## src/rtl/usr_pkg.sv

```systemverilog
// Shared types for the universal shift register: operation modes, FSM states
// and the predicate that separates counted shift/rotate modes from one-shot modes.
package usr_pkg;

  typedef enum logic [2:0] {
    HOLD = 3'd0,
    LOAD = 3'd1,
    SHL  = 3'd2,
    SHR  = 3'd3,
    ROL  = 3'd4,
    ROR  = 3'd5,
    ASR  = 3'd6,
    CLR  = 3'd7
  } usr_mode_e;

  typedef enum logic {
    IDLE  = 1'b0,
    SHIFT = 1'b1
  } usr_state_e;

  function automatic logic is_multistep(input usr_mode_e m);
    logic r;
    case (m)
      SHL, SHR, ROL, ROR, ASR: r = 1'b1;
      default:                 r = 1'b0;
    endcase
    return r;
  endfunction

endpackage

```

## src/rtl/usr_step_logic.sv

```systemverilog
// Combinational next-state of the register for a single step of any mode.
// Used both for en-driven single steps and for each edge of a counted sequence.
module usr_step_logic
  import usr_pkg::*;
#(
  parameter int WIDTH = 8
) (
  input  logic [WIDTH-1:0] q,
  input  logic [2:0]       mode,
  input  logic             sin_l,
  input  logic             sin_r,
  input  logic [WIDTH-1:0] d,
  output logic [WIDTH-1:0] q_next
);

  usr_mode_e mode_s;

  // Decode the mode into the register value after one step.
  always_comb begin
    mode_s = usr_mode_e'(mode);
    q_next = q;
    case (mode_s)
      HOLD:    q_next = q;
      LOAD:    q_next = d;
      SHL:     q_next = {q[WIDTH-2:0], sin_r};
      SHR:     q_next = {sin_l, q[WIDTH-1:1]};
      ROL:     q_next = {q[WIDTH-2:0], q[WIDTH-1]};
      ROR:     q_next = {q[0], q[WIDTH-1:1]};
      ASR:     q_next = {q[WIDTH-1], q[WIDTH-1:1]};
      CLR:     q_next = {WIDTH{1'b0}};
      default: q_next = q;
    endcase
  end

endmodule

```

## src/rtl/universal_shift_register.sv

```systemverilog
// WIDTH-bit universal shift register: single-step ops on en, counted
// shift/rotate sequences on start with a busy/done handshake.
module universal_shift_register
  import usr_pkg::*;
#(
  parameter int WIDTH = 8,
  parameter int CNT_W = $clog2(WIDTH + 1)
) (
  input  logic             clk,
  input  logic             rst,
  input  logic             en,
  input  logic             start,
  input  logic [2:0]       mode,
  input  logic [CNT_W-1:0] amount,
  input  logic [WIDTH-1:0] d,
  input  logic             sin_l,
  input  logic             sin_r,
  output logic [WIDTH-1:0] q,
  output logic             sout_l,
  output logic             sout_r,
  output logic             busy,
  output logic             done
);

  usr_state_e       state_r;
  usr_mode_e        mode_r;
  logic [CNT_W-1:0] cnt_r;
  logic [WIDTH-1:0] q_r;
  logic             busy_r;
  logic             done_r;

  usr_mode_e        mode_in_s;
  logic [2:0]       step_mode_s;
  logic [WIDTH-1:0] q_next_s;

  // While sequencing, the step logic follows the latched mode, not the live input.
  always_comb begin
    mode_in_s = usr_mode_e'(mode);
    if (state_r == SHIFT) begin
      step_mode_s = mode_r;
    end else begin
      step_mode_s = mode;
    end
  end

  usr_step_logic #(
    .WIDTH (WIDTH)
  ) u_step (
    .q      (q_r),
    .mode   (step_mode_s),
    .sin_l  (sin_l),
    .sin_r  (sin_r),
    .d      (d),
    .q_next (q_next_s)
  );

  // Register, counter and IDLE/SHIFT control with registered busy/done.
  always_ff @(posedge clk) begin
    if (rst) begin
      state_r <= IDLE;
      mode_r  <= HOLD;
      cnt_r   <= {CNT_W{1'b0}};
      q_r     <= {WIDTH{1'b0}};
      busy_r  <= 1'b0;
      done_r  <= 1'b0;
    end else begin
      done_r <= 1'b0;
      case (state_r)
        IDLE: begin
          if (start) begin
            if (is_multistep(mode_in_s) && (amount != {CNT_W{1'b0}})) begin
              mode_r  <= mode_in_s;
              cnt_r   <= amount;
              busy_r  <= 1'b1;
              state_r <= SHIFT;
            end else begin
              // A zero-length shift request completes without touching q.
              if (!is_multistep(mode_in_s)) begin
                q_r <= q_next_s;
              end else begin
                q_r <= q_r;
              end
              done_r <= 1'b1;
            end
          end else if (en) begin
            q_r <= q_next_s;
          end else begin
            q_r <= q_r;
          end
        end
        SHIFT: begin
          q_r   <= q_next_s;
          cnt_r <= cnt_r - {{(CNT_W-1){1'b0}}, 1'b1};
          if (cnt_r == {{(CNT_W-1){1'b0}}, 1'b1}) begin
            busy_r  <= 1'b0;
            done_r  <= 1'b1;
            state_r <= IDLE;
          end else begin
            busy_r  <= 1'b1;
          end
        end
        default: begin
          state_r <= IDLE;
          busy_r  <= 1'b0;
        end
      endcase
    end
  end

  assign q      = q_r;
  assign busy   = busy_r;
  assign done   = done_r;
  assign sout_l = q_r[WIDTH-1];
  assign sout_r = q_r[0];

endmodule

```

## config.mk

```make
export PLATFORM = ihp-sg13g2
export DESIGN_NAME = universal_shift_register
export DESIGN_NICKNAME = d
export VERILOG_FILES = /design/src/rtl/usr_pkg.sv /design/src/rtl/usr_step_logic.sv /design/src/rtl/universal_shift_register.sv
export SDC_FILE = /design/constraint.sdc
export NUM_CORES = 1
export LEC_CHECK = 0
export BUFFER_PORTS_ARGS = -buffer_cell sg13g2_buf_2
export CAP_MARGIN = 20
export CORE_MARGIN = 18
export CORE_UTILIZATION = 32
export CTS_CLUSTER_SIZE = 4
export DETAILED_ROUTE_END_ITERATION = 7
export SLEW_MARGIN = 0
export SYNTH_ARGS = -nofsm -noshare
export SYNTH_HDL_FRONTEND = slang
export SYNTH_SLANG_ARGS = --single-unit
export TNS_END_PERCENT = 10
```

## constraint.sdc

```tcl
create_clock -name clk -period 2.49 [get_ports clk]
set_clock_uncertainty 0.05 [all_clocks]
set_input_delay 0.6225 -clock clk [delete_from_list [all_inputs] [get_ports clk]]
set_output_delay 0.6225 -clock clk [all_outputs]
set_load 0.01 [all_outputs]
```

# Word-level counts from Yosys, hierarchy flattened
# Cells that the tools add are included.
# classes
n_mux,29
bitwise,1
eq_ne,18
addsub,1
n_reduce_logical,7
# op_table
operator,n
8-bit one-hot mux with 8 select lines,1
8-bit 2-to-1 mux,4
"3-bit == test, second input constant",7
1-bit 2-to-1 mux,16
8-bit one-hot mux with 2 select lines,1
"3-bit by 2-bit == test with 1-bit output, second input constant",4
"3-bit != test, second input constant",3
4-bit 2-to-1 mux,2
4-bit one-hot mux with 2 select lines,1
1-bit one-hot mux with 2 select lines,3
3-bit AND reduction,2
5-bit OR reduction,1
"4-bit by 1-bit == test with 1-bit output, second input constant",1
"2-bit != test, second input constant",2
4-bit nonzero test,1
"4-bit by 1-bit subtractor with 4-bit output, second input constant",1
"3-bit by 1-bit == test with 1-bit output, second input constant",1
3-bit zero test,1
3-bit 2-to-1 mux,1
2-bit AND reduction,1
1-bit logical AND,1
1-bit NOT,1
# word_totals
out_inout_bits,12
inputBits,21
reg_bits,18

# Longest topological paths before layout
# Gate-level depths: netlist of run 1.
# logic_depth
depth_word,15
ltp_mapped,7
ltp_nobuf,5

# Hierarchy
# From an unflattened synthesis of run 1, not the netlist that was laid out.
# hier_totals
hier_cells,185
hier_area_um2,2772.1
# by_module_without_submodules
module,instances,area_per_inst_um2,cells_per_inst
universal_shift_register,1,1832.4,114
usr_step_logic,1,939.7,71

# Least setup slack after synthesis of run 1
# No wires, ideal clock.
# synth_timing
path_kind,in2reg
from,in mode[1]
to,"reg q_r[0], in the netlist q[0]"
t_required_ps,2316
setup_time_ps,124
path_slack_ps,947
n_path_buf,2
arrival_time_ps,1369
stages,7
path_cell_list,buf_4 -> o21ai_1 -> o21ai_1 -> a221oi_1 -> buf_2 -> and3_1 -> a21oi_1
# synth_via
elab_chain_len,9
word_cells_on_any_way,33
classes_between,eq/ne (14); mux (15); reduce/logical (4)
# synth_lines
element,line,rtl
start: declaration,universal_shift_register.sv:13,"input logic [2:0] mode,"
3-bit by 2-bit == test with 1-bit output / 3-bit == test (equally long branches),usr_pkg.sv:23,case (m)
5-bit OR reduction,usr_pkg.sv:23,
1-bit 2-to-1 mux,usr_pkg.sv:23,
"1-bit 2-to-1 mux, on equally long branches","universal_shift_register.sv:71, universal_shift_register.sv:70",
"1-bit 2-to-1 mux, on equally long branches","universal_shift_register.sv:70, universal_shift_register.sv:68",
"1-bit 2-to-1 mux, on equally long branches","universal_shift_register.sv:68, universal_shift_register.sv:59",
1-bit 2-to-1 mux / 1-bit logical AND (equally long branches),"universal_shift_register.sv:59, universal_shift_register.sv:71",
3-bit != test (no line),-,
3-bit AND reduction (no line),-,
end signal: assignment,universal_shift_register.sv:63,q_r <= {WIDTH{1'b0}};
end signal: assignment,universal_shift_register.sv:79,q_r <= q_next_s;
end signal: assignment,universal_shift_register.sv:81,q_r <= q_r;
end: declaration,universal_shift_register.sv:28,logic [WIDTH-1:0] q_r;
# Several ways; a longest one is shown, not always the timed one. The select of a mux whose other input is x is not followed.
# A chain may end at the register's enable or synchronous reset.

# Worst setup path in the final report of run 1
# layout_timing
from,in mode[0]
to,"reg q_r[0], in the netlist q[0]"
# Same word-level chain as after synthesis.

==> results of run 1 <==
==> layout make-up <==
| type | count | area share [%] |
|---|---|---|
| tie | 18 | 4.731 |
| clock inverter | 2 | 0.3942 |
| inverter | 13 | 2.562 |
| sequential | 18 | 31.93 |
| multi-input combinational | 128 | 45.66 |
| timing repair buffer | 38 | 12.09 |
| clock buffer | 5 | 2.628 |
==> worst max-delay path, cell delays in order <==
cell and delay, ns:
buf_2 0.08, and3_1 0.17, o21ai_1 0.10, a221oi_1 0.48, and3_1 0.23, a21oi_1 0.07
==> worst max-delay path by stage <==
stage	start	end	slack (ns)	cells past startpoint
CTS	mode[0]	q[0]	0.79	6
global placement	mode[0]	q[0]	0.65	6
detailed placement	mode[0]	q[0]	0.58	6
floorplan	mode[1]	q[0]	0.95	7
finish	mode[0]	q[0]	0.77	6
global route	mode[0]	q[0]	0.67	6
==> cell usage in the layout (no fill, tap or decap), types with 3 or more instances in the layout <==
master and count:
buf_2 32, o21ai_1 21, a21oi_1 21, dfrbpq_1 18
tiehi 18, inv_1 15, nor2_1 14, nand2b_1 11
nand3_1 9, a221oi_1 9, nand2_1 8, nor2b_1 7
buf_1 6, buf_4 5, and3_1 4, nand3b_1 4
a22oi_1 4, mux2_1 3, and2_1 3
==> registers in the layout, indices dropped and copies added (netlist names) <==
name and cells:
mode_r 3, busy 1, cnt_r 4, done 1, state_r 1, q 8
==> layer usage <==
layer   vias up  global-route usage [%]  routed length (µm)  part of all wire, %
Metal5        -                       0                   0                    0
Metal4        0                       0                  98                  2.0
Metal3       23                   7.537                2168                   44
Metal2      570                   12.30                2654                   54
Metal1      698                       -                   -                    -
==> where the power goes <==
part           switching, mW  total, mW  internal, mW
sequential            0.0218      0.452         0.430
clock                 0.0717      0.148        0.0762
combinational         0.0833      0.150        0.0666
total                  0.177      0.750         0.573
==> logic make-up after synthesis <==
family          count (synthesis)  share of synthesized area, %
xor+xnor                        2                         1.247
simple gates                   68                         26.74
compound gates                 55                         23.85
mux                             3                         2.338
buf+inv                        23                         7.639
flops                          18                         37.88
other cells                     1                        0.3118
==> stage by stage <==
step | cells | setup slack [ns]
2_1_floorplan | 187 | 0.9473
3_3_place_gp | 215 | 0.6479
3_5_place_dp | 215 | 0.5848
4_1_cts | 222 | 0.7934
5_1_grt | 222 | 0.6723
6_report | 222 | 0.7700
==> impl_metrics.yaml, run 1 <==
global_route:
  grt_overflow: 0
  grt_use_total_pct: 4.824
  grt_max_degree: 9
  grt_pass1_vias: 1295
  grt_pass1_wl_mm: 7.797
  antenna_found_initial: 0
worst_setup_path:
  r2r_end: "q[0]"
  required_ns: 2.51
  crit_path_start_kind: "primary input"
  crit_type: "in2reg"
  reg2regPathDepth: 5
  path_max_fanout: 8
  arrival_ns: 1.74
  crit_path_end_kind: "flop"
  rrSetupSlack_ns: 0.99
  r2r_start: "state_r"
sta:
  final_hold_viol_count: 0
  setup_tns_ns: 0
  setup_violations: 0
  max_freq_ghz: 0.5814
  drv_fanout: 0
  relSlewSlack_pct: 77.45
  finalCritPeriodShare_pct: 69.08
  max_slew.worst_pin.slew_ns: 0.5654
  rsz0062_at_grt: "false"
  drv_slew: 0
  hold_slack_ns: 0.2433
  period_needed_ns: 1.720
floorplan:
  row_count: 22
  initial_core_util_pct: 32.95
  tap_cells: 0
  die_h_um: 121.3
  die_x_um: 121.3
  core_um2: 7065
  ios: 33
  dieArea_um2: 14710
clock_network:
  htreeDepth: 2
  insertion_delay_ns: 0.19
  cts_num_sinks: 18
  cts_tree: "done"
  cts_hold_buf: 0
  cts_made_buffers: 5
  clockBufferDepth: 2
  cts_root_buffer: "buf_4"
  cts_resized: 0
  cts.reportedPaths.clkPinSlew_ns: 0.04
  cts.repair_timing.setup_buffer_count: 0
layout:
  post-route-util_pct: 39.09
  diodes: 0
  register_area_um2: 881.8
  syn_to_final_growth_pct: 18.63
  multiInputGateArea_um2: 1261
  drive_gt1_share_pct: 17.12
  num-fill-cells: 481
  final_area_um2: 2762
  nets: 243
placement:
  place.gp.congestion: 0.4710
  dpl_cell_area_um2: 2678
  io_buffers: 32
  post-dp-hpwl_mm: 3.901
power:
  p_per_area_nw_per_um2: 271.5
  finalPower_mw: 0.7499
  p_leak_nw: 273.6
  ir_drop_mv: 2.240
worst_hold_path:
  whs_endpoint: "busy"
  holdCritStartpoint: "busy"
  hold_depth: 2
  hp-class: "reg2reg"
drt:
  routed_via_density: 5.815
  wl_per_cell_um: 22.17
  wirelength_mm: 4.921
  drt_pass1_iterations: 4
  initialDrtViolationCount: 103
  antenna_left: 0
  drc: 0
  vias: 1291
synth:
  syn-cell-area_um2: 2328
  synthFlopType: "dfrbpq_1"
  ys_seq_area_share_pct: 37.88
  yosysWarnings: 1
  synthTopCellsByArea: "dfrbpq_1 38%, a21oi_1 8.2%, o21ai_1 8.2%, a221oi_1 5.6%, nor2_1 4.4%"
  yosys.area.top_type: "dfrbpq_1"
  ys_seq_elements: 18
  syn_area_per_cell_um2: 13.69
  synth_common_cells: "21 x a21oi_1, 21 x o21ai_1, 18 x dfrbpq_1"
  synth_top_area_share_pct: 37.88
  ys_types: 26
  netlist_instances: 170
job:
  max_cap_viol_count: 0
outcome:
  status: "completed"
(Power assumes the default switching activity.)
==> run 2, diff against run 1 <==
--- a/config.mk
+++ b/config.mk
@@ -5,6 +5,7 @@
 export SDC_FILE = /design/constraint.sdc
 export NUM_CORES = 1
 export LEC_CHECK = 0
+export ABC_AREA = 1
 export BUFFER_PORTS_ARGS = -buffer_cell sg13g2_buf_2
 export CAP_MARGIN = 20
 export CORE_MARGIN = 18
==> constraint.sdc (replaced) <==
create_clock -name clk -period 1.77 [get_ports clk]
set_clock_uncertainty 0.05 [all_clocks]
set_input_delay 0.4425 -clock clk [delete_from_list [all_inputs] [get_ports clk]]
set_output_delay 0.4425 -clock clk [all_outputs]
set_load 0.01 [all_outputs]
==> impl_metrics.yaml, run 2 <==
power:
  swShare_pct: 24.47
  p_leak_nw: 265.3
  power_frac_seq_pct: 58.7
  p_per_area_nw_per_um2: 392.3
  clkPwrFrac_pct: 19.3
  power_frac_comb_pct: 22.0
  p_switching_mw: 0.2648
  ir_drop_mv: 1.969
  power.internal_mw: 0.8169
sta:
  rsz0062_at_grt: "false"
  setup_slack_ns: 0.3569
  max_freq_ghz: 0.7077
  setup_violations: 0
  period_needed_ns: 1.413
  drv_fanout: 0
  finalCritPeriodShare_pct: 79.84
  max_slew.worst_pin.slew_ns: 0.2033
  relSlewSlack_pct: 91.89
  setup_tns_ns: 0
  final_hold_viol_count: 0
  drv_slew: 0
floorplan:
  die_x_um: 120.2
  row_count: 22
  tap_cells: 0
  die_h_um: 120.2
  ios: 33
  dieArea_um2: 14450
  initial_core_util_pct: 32.68
  core_um2: 6946
synth:
  ys_seq_elements: 18
  yosysWarnings: 1
  synth_common_cells: "35 x nor2_1, 34 x nand2_1, 18 x dfrbpq_1"
  synth-xor-area-share_pct: 1.918
  ys_types: 19
  synth_top_area_share_pct: 38.85
  yosysMostFrequentCell: "nor2_1"
  synth_compound_area_share_pct: 7.194
  synthSimpleGateAreaFrac_pct: 44.84
  synthTopCellsByArea: "dfrbpq_1 39%, nor2_1 11%, nand2_1 11%, nor2b_1 6.0%, nand3_1 5.6%"
  synthFlopType: "dfrbpq_1"
  netlist_instances: 187
  syn_area_per_cell_um2: 12.14
  ys_seq_area_share_pct: 38.85
  synthMuxAreaShare_pct: 0
  synth_comb_area_leader: "simple AND/OR/NAND/NOR gates"
  syn-cell-area_um2: 2270
  yosys.area.top_type: "dfrbpq_1"
worst_setup_path:
  arrival_ns: 1.44
  slowest_delay_ns: 0.26
  crit_path_end_kind: "flop"
  required_ns: 1.79
  slowest_stage: "dfrbpq_1"
  path_max_fanout: 7
  path_cells: "buf_1 > nor2_1 > nand3_1 > nand2b_1 > nor2_2 > buf_1 > o21ai_1 > nor2_1"
  crit_type: "reg2reg"
  crit_path_start_kind: "flop"
drt:
  vias: 1247
  initialDrtViolationCount: 40
  wl_metal2_mm: 2.418
  drc: 0
  routed-wl-metal4_um: 140
  wirelength_mm: 4.422
  drt_pass1_iterations: 4
  metal3_length_mm: 1.863
  wl_per_cell_um: 18.12
  routed_via_density: 5.111
  antenna_left: 0
clock_network:
  cts_hold_buf: 0
  cts_tree: "done"
  htreeDepth: 2
  cts.repair_timing.setup_buffer_count: 0
  cts.reportedPaths.clkPinSlew_ns: 0.04
  cts_num_sinks: 18
  clockBufferDepth: 2
  cts_resized: 0
  cts_root_buffer: "buf_4"
  insertion_delay_ns: 0.19
  cts_made_buffers: 5
global_route:
  antenna_found_initial: 0
  grt_pass1_vias: 1235
  grt_max_degree: 9
  grt_pass1_wl_mm: 7.178
  grt_use_total_pct: 4.558
  grt_overflow: 0
placement:
  post-dp-hpwl_mm: 3.572
  dpl_worst_slack_ns: 0.2114
  place.gp.congestion: 0.4724
  io_buffers: 32
worst_hold_path:
  hp-class: "reg2reg"
layout:
  syn_to_final_growth_pct: 21.50
  diodes: 0
  nets: 265
  final_cell_mix: "35 x nor2_1, 34 x nand2_1, 32 x buf_2, 19 x inv_1"
  drive_gt1_share_pct: 19.67
  largest_reg_flops: 8
  layout_commonest_cell: "nor2_1"
job:
  max_cap_viol_count: 0
outcome:
  status: "completed"
[run 2: changes by cell type after synthesis, sizes merged, moves of 8 or more]
| cell | previous run | this run |
|---|---|---|
| nand2 | 8 | 41 |
| nor2 | 14 | 37 |
| a21oi | 21 | 8 |
| nor3 | 3 | 14 |
| o21ai | 21 | 10 |
| a221oi | 9 | 0 |
| nand2b | 11 | 2 |
| nor2b | 7 | 15 |
[run 2: critical path, delay by kind of cell (launching register included)]
kind | cells | cell delay [ns]
buffers and inverters | 2 | 0.33
and+or+nand+nor | 5 | 0.57
AOI/OAI and AO/OA | 1 | 0.08
DFF | 1 | 0.26
[run 2: power by group through the flow]
stage / Clock (mW) / Combinational (mW) / Sequential [mW]
final: 0.209 / 0.238 / 0.635
after global routing: 0.236 / 0.271 / 0.641
after floorplan: 0 / 0.162 / 0.641
after global placement: 0 / 0.236 / 0.643
after detailed placement: 0 / 0.238 / 0.643
after CTS: 0.219 / 0.239 / 0.636
[run 2: path summary, 6_finish.rpt]
check | from | end | slack [ns] | cells after the start
worst max-delay path | state_r | q[2] | 0.36 | 8
worst min-delay path | mode_r[2] | mode_r[2] | 0.24 | 2
worst max register to register | state_r | q[2] | 0.36 | 8
worst min register to register | mode_r[2] | mode_r[2] | 0.24 | 2
[run 2: area by class of cell]
type,count,area (µm²)
repair buffers,37,326.6
inverters,19,110.7
tie cells,18,130.6
flip-flops and latches,18,881.8
multi-input cells,145,1225
clock inverters,2,10.89
fillers,480,4188
clock buffers,5,72.58
[run 2: logic make-up after synthesis]
logic type,Yosys count
AOI/OAI and AO/OA,18
xor gates and xnor gates,3
buffers and inverters,23
DFF,18
other,1
and+or+nand+nor,124
[run 2: stage by stage]
step	util (%)	instances	hold slack [ns]	cell area [µm²]	total power [mW]
2_1_floorplan	-	204	0.2161	2393	0.8023
3_3_place_gp	38.51	237	0.2328	2674	0.8788
3_5_place_dp	38.51	237	0.2354	2674	0.8807
4_1_cts	39.71	244	0.2468	2758	1.094
5_1_grt	39.71	244	0.2625	2758	1.148
6_report	39.71	244	0.2446	2758	1.082
[run 2: routing by layer]
layer	GRT usage (%)	part of all wire (%)	vias up
Metal1	-	-	703
Metal2	12.30	55	520
Metal4	0	3.2	0
Metal3	6.638	42	24
Metal5	0	0	-
==> run 3, diff against run 2 <==
==> constraint.sdc (replaced) <==
create_clock -name clk -period 1.2 [get_ports clk]
set_clock_uncertainty 0.05 [all_clocks]
set_input_delay 0.3 -clock clk [delete_from_list [all_inputs] [get_ports clk]]
set_output_delay 0.3 -clock clk [all_outputs]
set_load 0.01 [all_outputs]
==> impl_metrics.yaml, run 3 (synthesis gave the netlist of run 2 again) <==
global_route:
  grt_pass1_wl_mm: 7.394
  grt_max_degree: 9
  grt_use_total_pct: 4.586
  grt_pass1_vias: 1319
  antenna_found_initial: 0
  grt_overflow: 0
placement:
  io_buffers: 32
  post-dp-hpwl_mm: 3.717
  place.gp.congestion: 0.4745
clock_network:
  cts_hold_buf: 0
  cts_tree: "done"
  htreeDepth: 2
  clockBufferDepth: 2
  cts.reportedPaths.clkPinSlew_ns: 0.04
  insertion_delay_ns: 0.19
  cts_made_buffers: 5
  cts_num_sinks: 18
  cts_root_buffer: "buf_4"
sta:
  final_hold_viol_count: 0
  drv_slew: 0
  setup_violations: 0
  rsz0062_at_grt: "true"
  max_freq_ghz: 0.8716
  relSlewSlack_pct: 92.50
  max_slew.worst_pin.slew_ns: 0.1880
  drv_fanout: 0
  hold_slack_ns: 0.2394
  period_needed_ns: 1.147
  finalCritPeriodShare_pct: 95.61
worst_setup_path:
  rrSetupSlack_ns: 0.05
  path_cells: "buf_2 > nand2_2 > nand2_2 > nand2_2 > buf_2 > buf_8 > nor2b_1 > nor3_1 > nand2_1 > nor2_1 > nor2_1"
  path_max_fanout: 6
  startpoint: "state_r"
  r2r_start: "state_r"
  crit_type: "reg2reg"
  slowest_delay_ns: 0.21
  cp.buffers_inverters: 3
  critPathTopFamily: "simple AND/OR/NAND/NOR gates"
  arrival_ns: 1.17
  required_ns: 1.22
  reg2regPathDepth: 11
  r2r_end: "q[2]"
  crit_path_start_kind: "flop"
  slowest_stage: "dfrbpq_2"
  cp_common_cell: "nand2_2"
  crit_path_end_kind: "flop"
power:
  ir_drop_mv: 5.983
  p_per_area_nw_per_um2: 546.3
  p_leak_nw: 251.1
  finalPower_mw: 1.665
floorplan:
  dieArea_um2: 14450
  initial_core_util_pct: 32.68
  die_h_um: 120.2
  ios: 33
  die_x_um: 120.2
  core_um2: 6946
  row_count: 22
  tap_cells: 0
layout:
  final_cell_mix: "36 x buf_2, 34 x nor2_1, 33 x nand2_1, 27 x buf_1"
  nets: 295
  drive_gt1_share_pct: 22.26
  layout_commonest_cell: "buf_2"
  syn_to_final_growth_pct: 34.29
  diodes: 0
  largest_reg_flops: 8
  num-fill-cells: 469
  post-route-util_pct: 43.89
drt:
  antenna_left: 0
  vias: 1301
  drt_pass1_iterations: 4
  drc: 0
  routed_via_density: 4.748
  wirelength_mm: 4.586
  wl_per_cell_um: 16.74
  initialDrtViolationCount: 57
worst_hold_path:
  holdCritStartpoint: "mode_r[2]"
  hold_depth: 2
  hp-class: "reg2reg"
  whs_endpoint: "mode_r[2]"
outcome:
  status: "completed"
job:
  max_cap_viol_count: 0
==> run 3: cell types whose count changed in the layout (fill, tap and decap cells not counted), sizes merged <==
cell  previous run  this run
buf             42        72
==> run 3: worst max-delay path by stage <==
| stage | endpoint | slack (ns) | depth (start not counted) |
|---|---|---|---|
| floorplan | q[7] | 0.06 | 8 |
| finish | q[2] | 0.05 | 11 |
| global placement | q[7] | -0.006 | 10 |
| CTS | q[2] | 0.02 | 11 |
| detailed placement | q[2] | -0.07 | 11 |
| global route | q[2] | -0.006 | 11 |
==> run 3: report_power, final <==
group | total, mW | switching (mW) | internal (mW)
logic | 0.422 | 0.221 | 0.201
registers | 0.937 | 0.0378 | 0.900
clock network | 0.306 | 0.148 | 0.158
total | 1.67 | 0.406 | 1.26
==> run 3: layer usage <==
layer | global-route usage, % | routed length (µm)
Metal3 | 6.613 | 1835
Metal5 | 0 | 0
Metal2 | 12.46 | 2694
Metal4 | 0 | 56
==> run 3: layout make-up <==
class / count / area, µm² / share of cell area (%)
clock buffers: 5 / 72.58 / 2.381
flip-flops and latches: 18 / 883.6 / 28.99
multi-input cells: 145 / 1239 / 40.65
inverters: 19 / 112.5 / 3.690
repair buffers: 67 / 598.8 / 19.64
clock inverters: 2 / 10.89 / 0.3571
tie cells: 18 / 130.6 / 4.286
==> run 3: worst register-to-register path: cells and delay by family (launching register included) <==
family,cells,stage delay (ns)
AND/OR/NAND/NOR,8,0.52
buffers and inverters,3,0.24
flip-flops,1,0.21
==> run 3: stage by stage <==
stage	area, µm²	cells	setup slack (ns)	setup TNS, ns
5_1_grt	3048	274	-0.006488	-0.01294
2_1_floorplan	2393	204	0.05553	0
4_1_cts	2963	268	0.01946	0
6_report	3048	274	0.05264	0
3_3_place_gp	2876	261	-0.005860	-0.005860
3_5_place_dp	2876	261	-0.06858	-0.2606
==> run 3: timing repair <==
action                     CTS  global route
setup buffers                0             6
setup endpoints to repair    1             8
pin swaps                    0             7
resized for setup            1             7
